===== src/rtl/histogram_peak_finder_if.sv =====
// Histogram readout/clear bus between the histogram block and its peak finder.
// The peak finder is the master: it requests readouts and clears, and the
// histogram answers with x/y bin beats and a clear acknowledge.
interface histogram_peak_finder_if;
    logic       readHistogram;
    logic       clearHistogram;
    logic [7:0] xHistogramIn;
    logic [7:0] yHistogramIn;
    logic       xValid;
    logic       yValid;
    logic       histogramCleared;

    modport master (
        output readHistogram, clearHistogram,
        input  xHistogramIn, yHistogramIn, xValid, yValid, histogramCleared
    );

    modport slave (
        input  readHistogram, clearHistogram,
        output xHistogramIn, yHistogramIn, xValid, yValid, histogramCleared
    );
endinterface


===== src/rtl/histogram_peak_finder.sv =====
// Histogram peak finder: requests a histogram readout, scans the x and y
// projection streams for the per-axis peak and the thresholded extent,
// clears the histogram and publishes registered results with a done pulse.
module histogram_peak_finder #(
    parameter int BINS          = 256,
    parameter int CLEAR_TIMEOUT = 1023
) (
    input  logic                     clk,
    input  logic                     reset,
    input  logic                     start,
    input  logic [7:0]               threshold,
    output logic                     ready,
    output logic                     done,
    output logic                     error,
    histogram_peak_finder_if.master  hist,
    output logic [7:0]               xPeakBin,
    output logic [7:0]               yPeakBin,
    output logic [7:0]               xPeakCount,
    output logic [7:0]               yPeakCount,
    output logic [7:0]               xMin,
    output logic [7:0]               xMax,
    output logic [7:0]               yMin,
    output logic [7:0]               yMax,
    output logic                     boxValid
);
    localparam int          TW      = (CLEAR_TIMEOUT < 2) ? 1 : $clog2(CLEAR_TIMEOUT + 1);
    localparam logic [8:0]  LP_BINS = 9'(BINS);
    localparam logic [TW-1:0] LP_TMO = TW'(CLEAR_TIMEOUT);

    typedef enum logic [2:0] {
        S_IDLE, S_REQ, S_COLLECT, S_CLEAR, S_WAITCLR, S_DONE
    } state_t;

    state_t        r_state;
    logic          r_ready, r_done, r_error, r_read, r_clear;
    logic [7:0]    r_thr;
    logic [TW-1:0] r_tmo;

    // Per-axis running accumulators, valid while collecting.
    logic [8:0]    r_x_cnt, r_y_cnt;
    logic [7:0]    r_x_max, r_y_max, r_x_idx, r_y_idx;
    logic [7:0]    r_x_min, r_x_lst, r_y_min, r_y_lst;
    logic          r_x_fnd, r_y_fnd;

    // Published results, updated only when leaving WAITCLR.
    logic [7:0]    r_xpb, r_xpc, r_ypb, r_ypc, r_xmin, r_xmax, r_ymin, r_ymax;
    logic          r_box;

    logic          w_x_beat, w_y_beat, w_x_hit, w_y_hit, w_cols_done;

    // A beat only counts while its axis still has bins outstanding.
    assign w_x_beat    = hist.xValid && (r_x_cnt != LP_BINS);
    assign w_y_beat    = hist.yValid && (r_y_cnt != LP_BINS);
    assign w_x_hit     = hist.xHistogramIn > r_thr;
    assign w_y_hit     = hist.yHistogramIn > r_thr;
    assign w_cols_done = (r_x_cnt == LP_BINS) && (r_y_cnt == LP_BINS);

    // Control FSM with accumulation and result publication; all outputs registered.
    always_ff @(posedge clk or negedge reset) begin
        if (!reset) begin
            r_state <= S_IDLE;
            r_ready <= 1'b1;
            r_done  <= 1'b0;
            r_error <= 1'b0;
            r_read  <= 1'b0;
            r_clear <= 1'b0;
            r_thr   <= '0;
            r_tmo   <= '0;
            r_x_cnt <= '0;  r_y_cnt <= '0;
            r_x_max <= '0;  r_y_max <= '0;
            r_x_idx <= '0;  r_y_idx <= '0;
            r_x_min <= '0;  r_y_min <= '0;
            r_x_lst <= '0;  r_y_lst <= '0;
            r_x_fnd <= 1'b0; r_y_fnd <= 1'b0;
            r_xpb   <= '0;  r_xpc   <= '0;
            r_ypb   <= '0;  r_ypc   <= '0;
            r_xmin  <= '0;  r_xmax  <= '0;
            r_ymin  <= '0;  r_ymax  <= '0;
            r_box   <= 1'b0;
        end else begin
            r_read  <= 1'b0;
            r_clear <= 1'b0;
            r_done  <= 1'b0;
            case (r_state)
                S_IDLE: begin
                    if (start) begin
                        r_thr   <= threshold;
                        r_error <= 1'b0;
                        r_ready <= 1'b0;
                        r_read  <= 1'b1;
                        r_x_cnt <= '0;  r_y_cnt <= '0;
                        r_x_max <= '0;  r_y_max <= '0;
                        r_x_idx <= '0;  r_y_idx <= '0;
                        r_x_min <= '0;  r_y_min <= '0;
                        r_x_lst <= '0;  r_y_lst <= '0;
                        r_x_fnd <= 1'b0; r_y_fnd <= 1'b0;
                        r_state <= S_REQ;
                    end
                end
                S_REQ: r_state <= S_COLLECT;
                S_COLLECT: begin
                    if (w_x_beat) begin
                        r_x_cnt <= r_x_cnt + 9'd1;
                        // strict compare keeps the lowest index on ties
                        if (hist.xHistogramIn > r_x_max) begin
                            r_x_max <= hist.xHistogramIn;
                            r_x_idx <= r_x_cnt[7:0];
                        end
                        if (w_x_hit) begin
                            if (!r_x_fnd) r_x_min <= r_x_cnt[7:0];
                            r_x_lst <= r_x_cnt[7:0];
                            r_x_fnd <= 1'b1;
                        end
                    end
                    if (w_y_beat) begin
                        r_y_cnt <= r_y_cnt + 9'd1;
                        if (hist.yHistogramIn > r_y_max) begin
                            r_y_max <= hist.yHistogramIn;
                            r_y_idx <= r_y_cnt[7:0];
                        end
                        if (w_y_hit) begin
                            if (!r_y_fnd) r_y_min <= r_y_cnt[7:0];
                            r_y_lst <= r_y_cnt[7:0];
                            r_y_fnd <= 1'b1;
                        end
                    end
                    if (w_cols_done) begin
                        r_clear <= 1'b1;
                        r_state <= S_CLEAR;
                    end
                end
                S_CLEAR: begin
                    r_tmo   <= '0;
                    r_state <= S_WAITCLR;
                end
                S_WAITCLR: begin
                    if (hist.histogramCleared || (r_tmo == LP_TMO)) begin
                        r_error <= !hist.histogramCleared;
                        r_done  <= 1'b1;
                        r_xpb   <= r_x_idx;  r_xpc  <= r_x_max;
                        r_ypb   <= r_y_idx;  r_ypc  <= r_y_max;
                        r_xmin  <= r_x_min;  r_xmax <= r_x_lst;
                        r_ymin  <= r_y_min;  r_ymax <= r_y_lst;
                        r_box   <= r_x_fnd && r_y_fnd;
                        r_state <= S_DONE;
                    end else begin
                        r_tmo <= r_tmo + TW'(1);
                    end
                end
                S_DONE: begin
                    r_ready <= 1'b1;
                    r_state <= S_IDLE;
                end
                default: r_state <= S_IDLE;
            endcase
        end
    end

    assign ready               = r_ready;
    assign done                = r_done;
    assign error               = r_error;
    assign hist.readHistogram  = r_read;
    assign hist.clearHistogram = r_clear;
    assign xPeakBin            = r_xpb;
    assign xPeakCount          = r_xpc;
    assign yPeakBin            = r_ypb;
    assign yPeakCount          = r_ypc;
    assign xMin                = r_xmin;
    assign xMax                = r_xmax;
    assign yMin                = r_ymin;
    assign yMax                = r_ymax;
    assign boxValid            = r_box;
endmodule


===== src/flat_wrapper.sv =====
// flat-port wrapper written by rule: the top's interface ports become plain ports
module histogram_peak_finder_flat 
#(
    parameter int BINS          = 256,
    parameter int CLEAR_TIMEOUT = 1023
)
  (clk, reset, start, threshold, ready, done, error, xPeakBin, yPeakBin, xPeakCount, yPeakCount, xMin, xMax, yMin, yMax, boxValid, hist_readHistogram, hist_clearHistogram, hist_xHistogramIn, hist_yHistogramIn, hist_xValid, hist_yValid, hist_histogramCleared);
  histogram_peak_finder_if hist_i ();
  input  logic clk;
  input  logic reset;
  input  logic start;
  input  logic [7:0] threshold;
  output logic ready;
  output logic done;
  output logic error;
  output logic [7:0] xPeakBin;
  output logic [7:0] yPeakBin;
  output logic [7:0] xPeakCount;
  output logic [7:0] yPeakCount;
  output logic [7:0] xMin;
  output logic [7:0] xMax;
  output logic [7:0] yMin;
  output logic [7:0] yMax;
  output logic boxValid;
  output wire logic [$bits(hist_i.readHistogram)-1:0] hist_readHistogram;
  output wire logic [$bits(hist_i.clearHistogram)-1:0] hist_clearHistogram;
  input wire logic [$bits(hist_i.xHistogramIn)-1:0] hist_xHistogramIn;
  input wire logic [$bits(hist_i.yHistogramIn)-1:0] hist_yHistogramIn;
  input wire logic [$bits(hist_i.xValid)-1:0] hist_xValid;
  input wire logic [$bits(hist_i.yValid)-1:0] hist_yValid;
  input wire logic [$bits(hist_i.histogramCleared)-1:0] hist_histogramCleared;
  assign hist_readHistogram = hist_i.readHistogram;
  assign hist_clearHistogram = hist_i.clearHistogram;
  assign hist_i.xHistogramIn = hist_xHistogramIn;
  assign hist_i.yHistogramIn = hist_yHistogramIn;
  assign hist_i.xValid = hist_xValid;
  assign hist_i.yValid = hist_yValid;
  assign hist_i.histogramCleared = hist_histogramCleared;
  histogram_peak_finder #(.BINS(BINS), .CLEAR_TIMEOUT(CLEAR_TIMEOUT)) u_core (.clk(clk), .reset(reset), .start(start), .threshold(threshold), .ready(ready), .done(done), .error(error), .hist(hist_i), .xPeakBin(xPeakBin), .yPeakBin(yPeakBin), .xPeakCount(xPeakCount), .yPeakCount(yPeakCount), .xMin(xMin), .xMax(xMax), .yMin(yMin), .yMax(yMax), .boxValid(boxValid));
endmodule

===== config.mk =====
export PLATFORM = ihp-sg13g2
export DESIGN_NAME = histogram_peak_finder_flat
export DESIGN_NICKNAME = d
export VERILOG_FILES = /design/src/rtl/histogram_peak_finder_if.sv /design/src/rtl/histogram_peak_finder.sv /design/src/flat_wrapper.sv
export SDC_FILE = /design/constraint.sdc
export NUM_CORES = 1
export LEC_CHECK = 0
export BUFFER_PORTS_ARGS = -buffer_cell sg13g2_buf_1
export CORE_UTILIZATION = 52
export DETAILED_ROUTE_END_ITERATION = 10
export GPL_TIMING_DRIVEN = 0
export PLACE_DENSITY_LB_ADDON = 0.2
export SKIP_LAST_GASP = 1
export SLEW_MARGIN = 20
export SYNTH_ARGS = -nofsm -noshare
export SYNTH_HDL_FRONTEND = slang
export SYNTH_SLANG_ARGS = --single-unit

===== constraint.sdc =====
create_clock -name clk -period 1.35 [get_ports clk]
set_input_delay 0.0675 -clock clk [delete_from_list [all_inputs] [get_ports clk]]
set_output_delay 0.0675 -clock clk [all_outputs]
set_load 0.005 [all_outputs]

==> results.toml, run 1 <==
[synthesis]
muxShareOfSynthArea = 0.1137
yosys.area_share.simple = 0.1202
yosys.area_share.xor_xnor = 0.03424
netlist_instances = 747
synthTopCellsByArea = "dfrbpq_1 58%, mux2_1 11%, o21ai_1 5.1%"
netlist_area_um2 = 14840
synth_top_area_share = 0.5779
synth.avg_cell_area_um2 = 19.86
synth.distinct_cells = 34
ys_ff_latch = 175
ys_warn_count = 1
post-synth-top-count-cell = "dfrbpq_1"
synth-seq-area-share = 0.5779
yosys.area.top_type = "dfrbpq_1"
ys.flop_type = "dfrbpq_1"
ys_top_cells_by_count = "175 x dfrbpq_1, 93 x mux2_1, 83 x o21ai_1, 58 x inv_1, 47 x nor2_1"
synth_compound_area_frac = 0.09131
synth_comb_area_leader = "simple AND/OR/NAND/NOR gates"
syn_nets = 777

[layout]
reg.largest.list = "u_core.r_tmo x10, u_core.r_x_cnt x9, u_core.r_y_cnt x9"
final_util = 0.7192
num-nets-final = 1065
drive_gt1_frac = 0.1927
regMostFlops = "u_core.r_tmo"
syn_to_final_growth_pct = 35.84
largest_reg_flops = 10
fillers = 1095
diodes = 0

[power]
internal-power_mw = 14.79
p_seq_frac = 0.460
p_per_area_nw_per_um2 = 957.9
p_clk_frac = 0.274
p_leak_nw = 701.7
swShare = 0.2340
ir_drop_mv = 16.58
switching_power_mw = 4.517
combPwrFrac = 0.266

[grt]
grt_pass1_vias = 6942
grt_max_degree = 17
antenna_found_initial = 0
grt_overflow = 0
grt_pass1_wl_um = 51490
track_usage = 0.1090

[floorplan]
die_h_um = 203.9
fp.dieW_um = 203.9
rows = 44
pin_count = 100
tapCellCount = 0
start_util = 0.5295
die_area_um2 = 41580
core_um2 = 28020

[drt]
drc = 0
ant_nets = 0
drt_iter0_markers = 558
wl_per_cell_um = 33.18
routed_wl_um = 34770
via_per_inst = 6.604
dr_total_vias = 6921
drtPass1Iterations = 5

[sta]
setup_tns_ns = -17.72
hold_violations = 0
drv_fanout = 1
setup_viol = 135
finalCriticalPeriod_ns = 1.698
tightest_slew_ns = 0.3663
slew_headroom = 0.8539
fin_crit_sh = 1.258
maxSlewViolCount = 0
worst_slack_ns = -0.3480
final.setup_skew_ns = 0.01305
fmax_mhz = 588.9
rsz0062_at_grt = "yes"

[critical_path]
critical_path_class = "reg -> reg"
start_kind = "flip-flop"
path_delay_family = "simple AND/OR/NAND/NOR gates"
worstPathCellList = "nor2b_2 -> and2_1 -> buf_8 -> nand3_1 -> buf_4 -> nor3_2 -> a221oi_1 -> buf_4 -> buf_16 -> nand2b_2 -> buf_1 -> o21ai_1"
endpoint_kind = "flip-flop"
slowest_delay_ns = 0.19
cp_num_buf_inv = 5
path_common_cell = "buf_4"
critPathMaxFanout = 8
arrival_ns = 1.93
crit_slowest_cell = "dfrbpq_2"
required_ns = 1.58

[flow_run]
drv_cap = 0

[placed_design]
post-dp-hpwl_um = 23240
portBuffers = 94
gp_congestion = 0.4781

[clock_tree]
clk_latency_ns = 0.38
ctsLongestPathBuffers = 3
clockRootBuffer = "buf_8"
cts_tree = "done"
cts_buffers = 49
clkSinkCount = 175
htreeDepth = 5
clk_pin_slew_ns = 0.03

[run_status]
outcome = "finished with violations"
violations = "fanout limit, setup timing"

[min_path]
min_path_type = "in -> reg"
[worst paths after layout]
| path | startpoint | end | slack [ns] | depth (start not counted) |
|---|---|---|---|---|
| setup / recovery | u_core.r_state[1]$_DFFE_PN0P_ | u_core.r_x_min[7]$_DFFE_PN0P_ | -0.35 | 12 |
| hold / removal | hist_yHistogramIn[0] | u_core.r_y_max[0]$_DFFE_PN0P_ | 0.04 | 3 |
| setup reg to reg | u_core.r_state[1]$_DFFE_PN0P_ | u_core.r_x_min[7]$_DFFE_PN0P_ | -0.35 | 12 |
| hold reg to reg | u_core.r_y_min[6]$_DFFE_PN0P_ | u_core.r_y_min[6]$_DFFE_PN0P_ | 0.30 | 2 |
| max in group asynchronous | reset | u_core.yMin[7]$_DFFE_PN0P_ | 0.54 | 5 |
| min in group asynchronous | reset | u_core.yPeakBin[3]$_DFFE_PN0P_ | 0.21 | 3 |
[layer usage]
layer,wire (µm),share of wire,vias up,global-route usage
Metal5,57,0.0016,-,0
Metal4,2164,0.062,10,0.009209
Metal3,13190,0.38,333,0.1506
Metal2,19360,0.56,3265,0.2938
Metal1,-,-,3313,-
[layout make-up]
type	instances	area (µm²)	share of cell area
sequential	175	8606	0.4270
inverter	59	342.9	0.01701
buffer	36	729.4	0.03619
multi-input combinational	463	5519	0.2739
timing repair buffer	251	3371	0.1673
clock buffer	49	1504	0.07463
clock inverter	15	81.65	0.004051
[stage by stage]
step                      instances  cell area (µm²)  total power, mW  hold slack (ns)  setup slack [ns]
final                          1048            20150            19.31          0.04066           -0.3480
after global routing           1048            20150            19.97          0.03041           -0.3990
after CTS                      1030            19530            18.69          0.01580           -0.2545
after detailed placement        891            15950            12.20           0.2449           -0.9693
after global placement          841            15590            11.98           0.2459            -2.956
after floorplan                 747            14900            11.02           0.1631          -0.03482
[power groups by stage]
stage / clock network, mW / registers, mW / logic (mW)
after floorplan: 0 / 8.72 / 2.31
final: 5.28 / 8.88 / 5.14
after global placement: 0 / 8.89 / 3.09
after CTS: 5.29 / 8.83 / 4.57
after global routing: 5.55 / 8.95 / 5.47
after detailed placement: 0 / 8.85 / 3.35
[worst reg2reg max path: stages, from the launching register on]
cell	delay [ns]
dfrbpq_2	0.19
nor2b_2	0.16
and2_1	0.13
buf_8	0.08
nand3_1	0.10
buf_4	0.11
nor3_2	0.10
a221oi_1	0.06
buf_4	0.12
buf_16	0.08
nand2b_2	0.18
buf_1	0.13
o21ai_1	0.11
[placed cells by master (no fill, tap or decap), types with 3 or more instances in the layout]
| cell type | instances |
|---|---|
| nand2b_1 | 14 |
| xor2_1 | 13 |
| nor2_1 | 40 |
| a21oi_1 | 17 |
| buf_2 | 20 |
| a21o_1 | 4 |
| dlygate4sd3_1 | 18 |
| nor4_2 | 9 |
| or4_1 | 4 |
| o21ai_1 | 83 |
| dfrbpq_2 | 18 |
| buf_8 | 66 |
| buf_16 | 49 |
| and2_1 | 10 |
| or2_1 | 4 |
| a221oi_1 | 10 |
| inv_1 | 70 |
| buf_4 | 3 |
| nor2_2 | 10 |
| nor3_2 | 5 |
| nand3_1 | 27 |
| nor2b_2 | 4 |
| nor3_1 | 4 |
| nor2b_1 | 8 |
| nand2_1 | 29 |
| nand2_2 | 5 |
| nand4_1 | 12 |
| nand2b_2 | 4 |
| buf_1 | 180 |
| xnor2_1 | 22 |
| a22oi_1 | 21 |
| dfrbpq_1 | 157 |
| mux2_1 | 93 |
[cells by family (layout without fill, tap and decap cells)]
group                  after synthesis  in the layout
AO/OA/AOI/OAI                      137            137
multiplexers                        93             93
buffers and inverters              109            410
XOR/XNOR                            35             35
AND/OR/NAND/NOR                    198            198
flip-flops                         175            175
[timing repair]
| item | 4_1_cts | 5_1_grt |
|---|---|---|
| setup endpoints to repair | 165 | 166 |
| setup buffers | 71 | 43 |
| hold buffers | 18 | 0 |
| pin swaps | 42 | 41 |
| hold endpoints to repair | 19 | 0 |
| gates resized for setup | 149 | 89 |
No activity file was read; power rests on OpenSTA's default activity.
==> run 2, diff against run 1 <==
- RECOVER_POWER: default -> 100
==> run 2 against run 1 <==
Net effect: the flow still finishes with violations (fanout limit, setup timing); worst hold slack got worse by 0.0031 ns; first-iteration DRC count increased by 0.18%; clock power about the same; cell count unchanged; routed wire length about the same; sequential share of layout area increased by 0.080 points; critical path depth unchanged; worst setup slack improved by 0.0033 ns; critical path type unchanged.
==> results.toml, run 2 (synthesis results as in run 1) <==
[sta]
rsz0062_at_grt = "yes"
hold_violations = 0
tightest_slew_ns = 0.3632
worst_slack_ns = -0.3446
setup_viol = 143
fin_crit_sh = 1.255
finalCriticalPeriod_ns = 1.695
drv_fanout = 1
slew_headroom = 0.8552
fmax_mhz = 590.1
hold_ws_ns = 0.03760
maxSlewViolCount = 0
final.setup_skew_ns = 0.01374

[min_path]
min_path_type = "in -> reg"
hold_path_depth = 3

[placed_design]
portBuffers = 94
post-dp-hpwl_um = 23240
pre_cts_slack_ns = -0.9693
dp_cells = 891
gp_congestion = 0.4781

[clock_tree]
clk_pin_slew_ns = 0.03
cts_buffers = 49
clk_latency_ns = 0.38
clkSinkCount = 175
clockRootBuffer = "buf_8"
cts_tree = "done"
htreeDepth = 5
ctsLongestPathBuffers = 3

[power]
p_per_area_nw_per_um2 = 956.9
p_clk_frac = 0.274
internal-power_mw = 14.74
p_seq_frac = 0.461
p_leak_nw = 701.9
ir_drop_mv = 16.59
swShare = 0.2338
switching_power_mw = 4.501
power_mw = 19.25
combPwrFrac = 0.265

[floorplan]
core_um2 = 28020
fp.dieW_um = 203.9
rows = 44
pin_count = 100
die_h_um = 203.9
tapCellCount = 0
die_area_um2 = 41580
start_util = 0.5295

[layout]
regArea_um2 = 8604
final_cell_mix = "184 x buf_1, 158 x dfrbpq_1, 93 x mux2_1"
drive_gt1_frac = 0.1870
syn_to_final_growth_pct = 35.56
diodes = 0
final_common_cell = "buf_1"
fillers = 1104
multi_input_area_um2 = 5516
regMostFlops = "u_core.r_tmo"
stdcell_count = 1048
largest_reg_flops = 10
num-nets-final = 1065
reg.largest.list = "u_core.r_tmo x10, u_core.r_x_cnt x9, u_core.r_y_cnt x9"

[grt]
grt_max_degree = 17
antenna_found_initial = 0
grt_overflow = 0
grt_pass1_wl_um = 51490
grt_pass1_vias = 6942
track_usage = 0.1090

[critical_path]
crit_slowest_cell = "dfrbpq_1"
worstPathCellList = "nor2b_2 -> and2_1 -> buf_8 -> nand3_1 -> buf_4 -> nor3_2 -> a221oi_1 -> buf_4 -> buf_16 -> nand2b_2 -> buf_1 -> o21ai_1"
critPathLaunch = "u_core.r_state[1]$_DFFE_PN0P_"
rrSetupSlack_ns = -0.34
arrival_ns = 1.93
cp_num_buf_inv = 5
rr_startpoint = "u_core.r_state[1]$_DFFE_PN0P_"
r2r-end = "u_core.r_x_min[7]$_DFFE_PN0P_"
critPathMaxFanout = 8
required_ns = 1.58
path_delay_family = "simple AND/OR/NAND/NOR gates"
cp.depth = 12
start_kind = "flip-flop"
ff2ff_path_depth = 12
cp-endpoint = "u_core.r_x_min[7]$_DFFE_PN0P_"
critical_path_class = "reg -> reg"
path_common_cell = "buf_4"
endpoint_kind = "flip-flop"
slowest_delay_ns = 0.19

[drt]
drc = 0
via_per_inst = 6.595
drtPass1Iterations = 4
drt_iter0_markers = 559
wl_per_cell_um = 33.15
routed_wl_um = 34740
ant_nets = 0
dr_total_vias = 6912

[flow_run]
drv_cap = 0

[run_status]
violations = "fanout limit, setup timing"
outcome = "finished with violations"
[run 2: cell types whose count changed in the layout (fill, tap and decap cells not counted)]
cell,before,now
buf_1,180,184
buf_2,20,18
buf_8,66,64
dfrbpq_1,157,158
dfrbpq_2,18,17
nor2_1,40,41
nor2_2,10,9
[run 2: metrics by stage]
stage	setup TNS, ns	util	cell area, µm²
CTS	-13.87	0.6971	19530
floorplan	-1.716	-	14900
detailed placement	-62.27	0.5692	15950
finish	-19.75	0.7178	20110
global route	-31.57	0.7178	20110
global placement	-530.56	0.5562	15590
[run 2: worst min-delay path, cell delays in order]
cell,delay [ns]
buf_1,0.11
and2_1,0.09
mux2_1,0.10
[run 2: area by class of cell]
class	instances	area share
plain buffers	36	0.03618
repair buffers	251	0.1659
clock inverters	15	0.004060
inverters	59	0.01705
clock buffers	49	0.07479
multi-input cells	463	0.2742
flip-flops and latches	175	0.4278
[run 2: routing by layer]
| metal | share of wire | up-vias | global-route usage | routed length (µm) |
|---|---|---|---|---|
| Metal1 | - | 3320 | - | - |
| Metal2 | 0.56 | 3232 | 0.2938 | 19310 |
| Metal3 | 0.38 | 351 | 0.1506 | 13150 |
| Metal4 | 0.064 | 9 | 0.009209 | 2223 |
| Metal5 | 0.0017 | - | 0 | 58 |
[run 2: worst min path at each step]
stage	from	endpoint	slack, ns
2_1_floorplan	reset	u_core.boxValid$_DFFE_PN0P_	0.16
3_3_place_gp	threshold[1]	u_core.r_thr[1]$_DFFE_PN0P_	0.25
3_5_place_dp	threshold[1]	u_core.r_thr[1]$_DFFE_PN0P_	0.24
4_1_cts	hist_yHistogramIn[7]	u_core.r_y_max[7]$_DFFE_PN0P_	0.02
5_1_grt	hist_yHistogramIn[7]	u_core.r_y_max[7]$_DFFE_PN0P_	0.03
6_report	hist_yHistogramIn[7]	u_core.r_y_max[7]$_DFFE_PN0P_	0.04
[run 2: power by group through the flow]
stage | Clock [mW] | Combinational [mW] | Sequential [mW]
after floorplan | 0 | 2.31 | 8.72
after global placement | 0 | 3.09 | 8.89
after detailed placement | 0 | 3.35 | 8.85
after CTS | 5.29 | 4.57 | 8.83
after global routing | 5.55 | 5.42 | 8.95
final | 5.28 | 5.09 | 8.87
[run 2: timing repair]
item,in CTS,in global routing
resized for setup,149,89
setup endpoints to repair,165,166
setup buffers,71,43
pin swaps,42,41
hold endpoints to repair,19,0
hold buffers,18,0
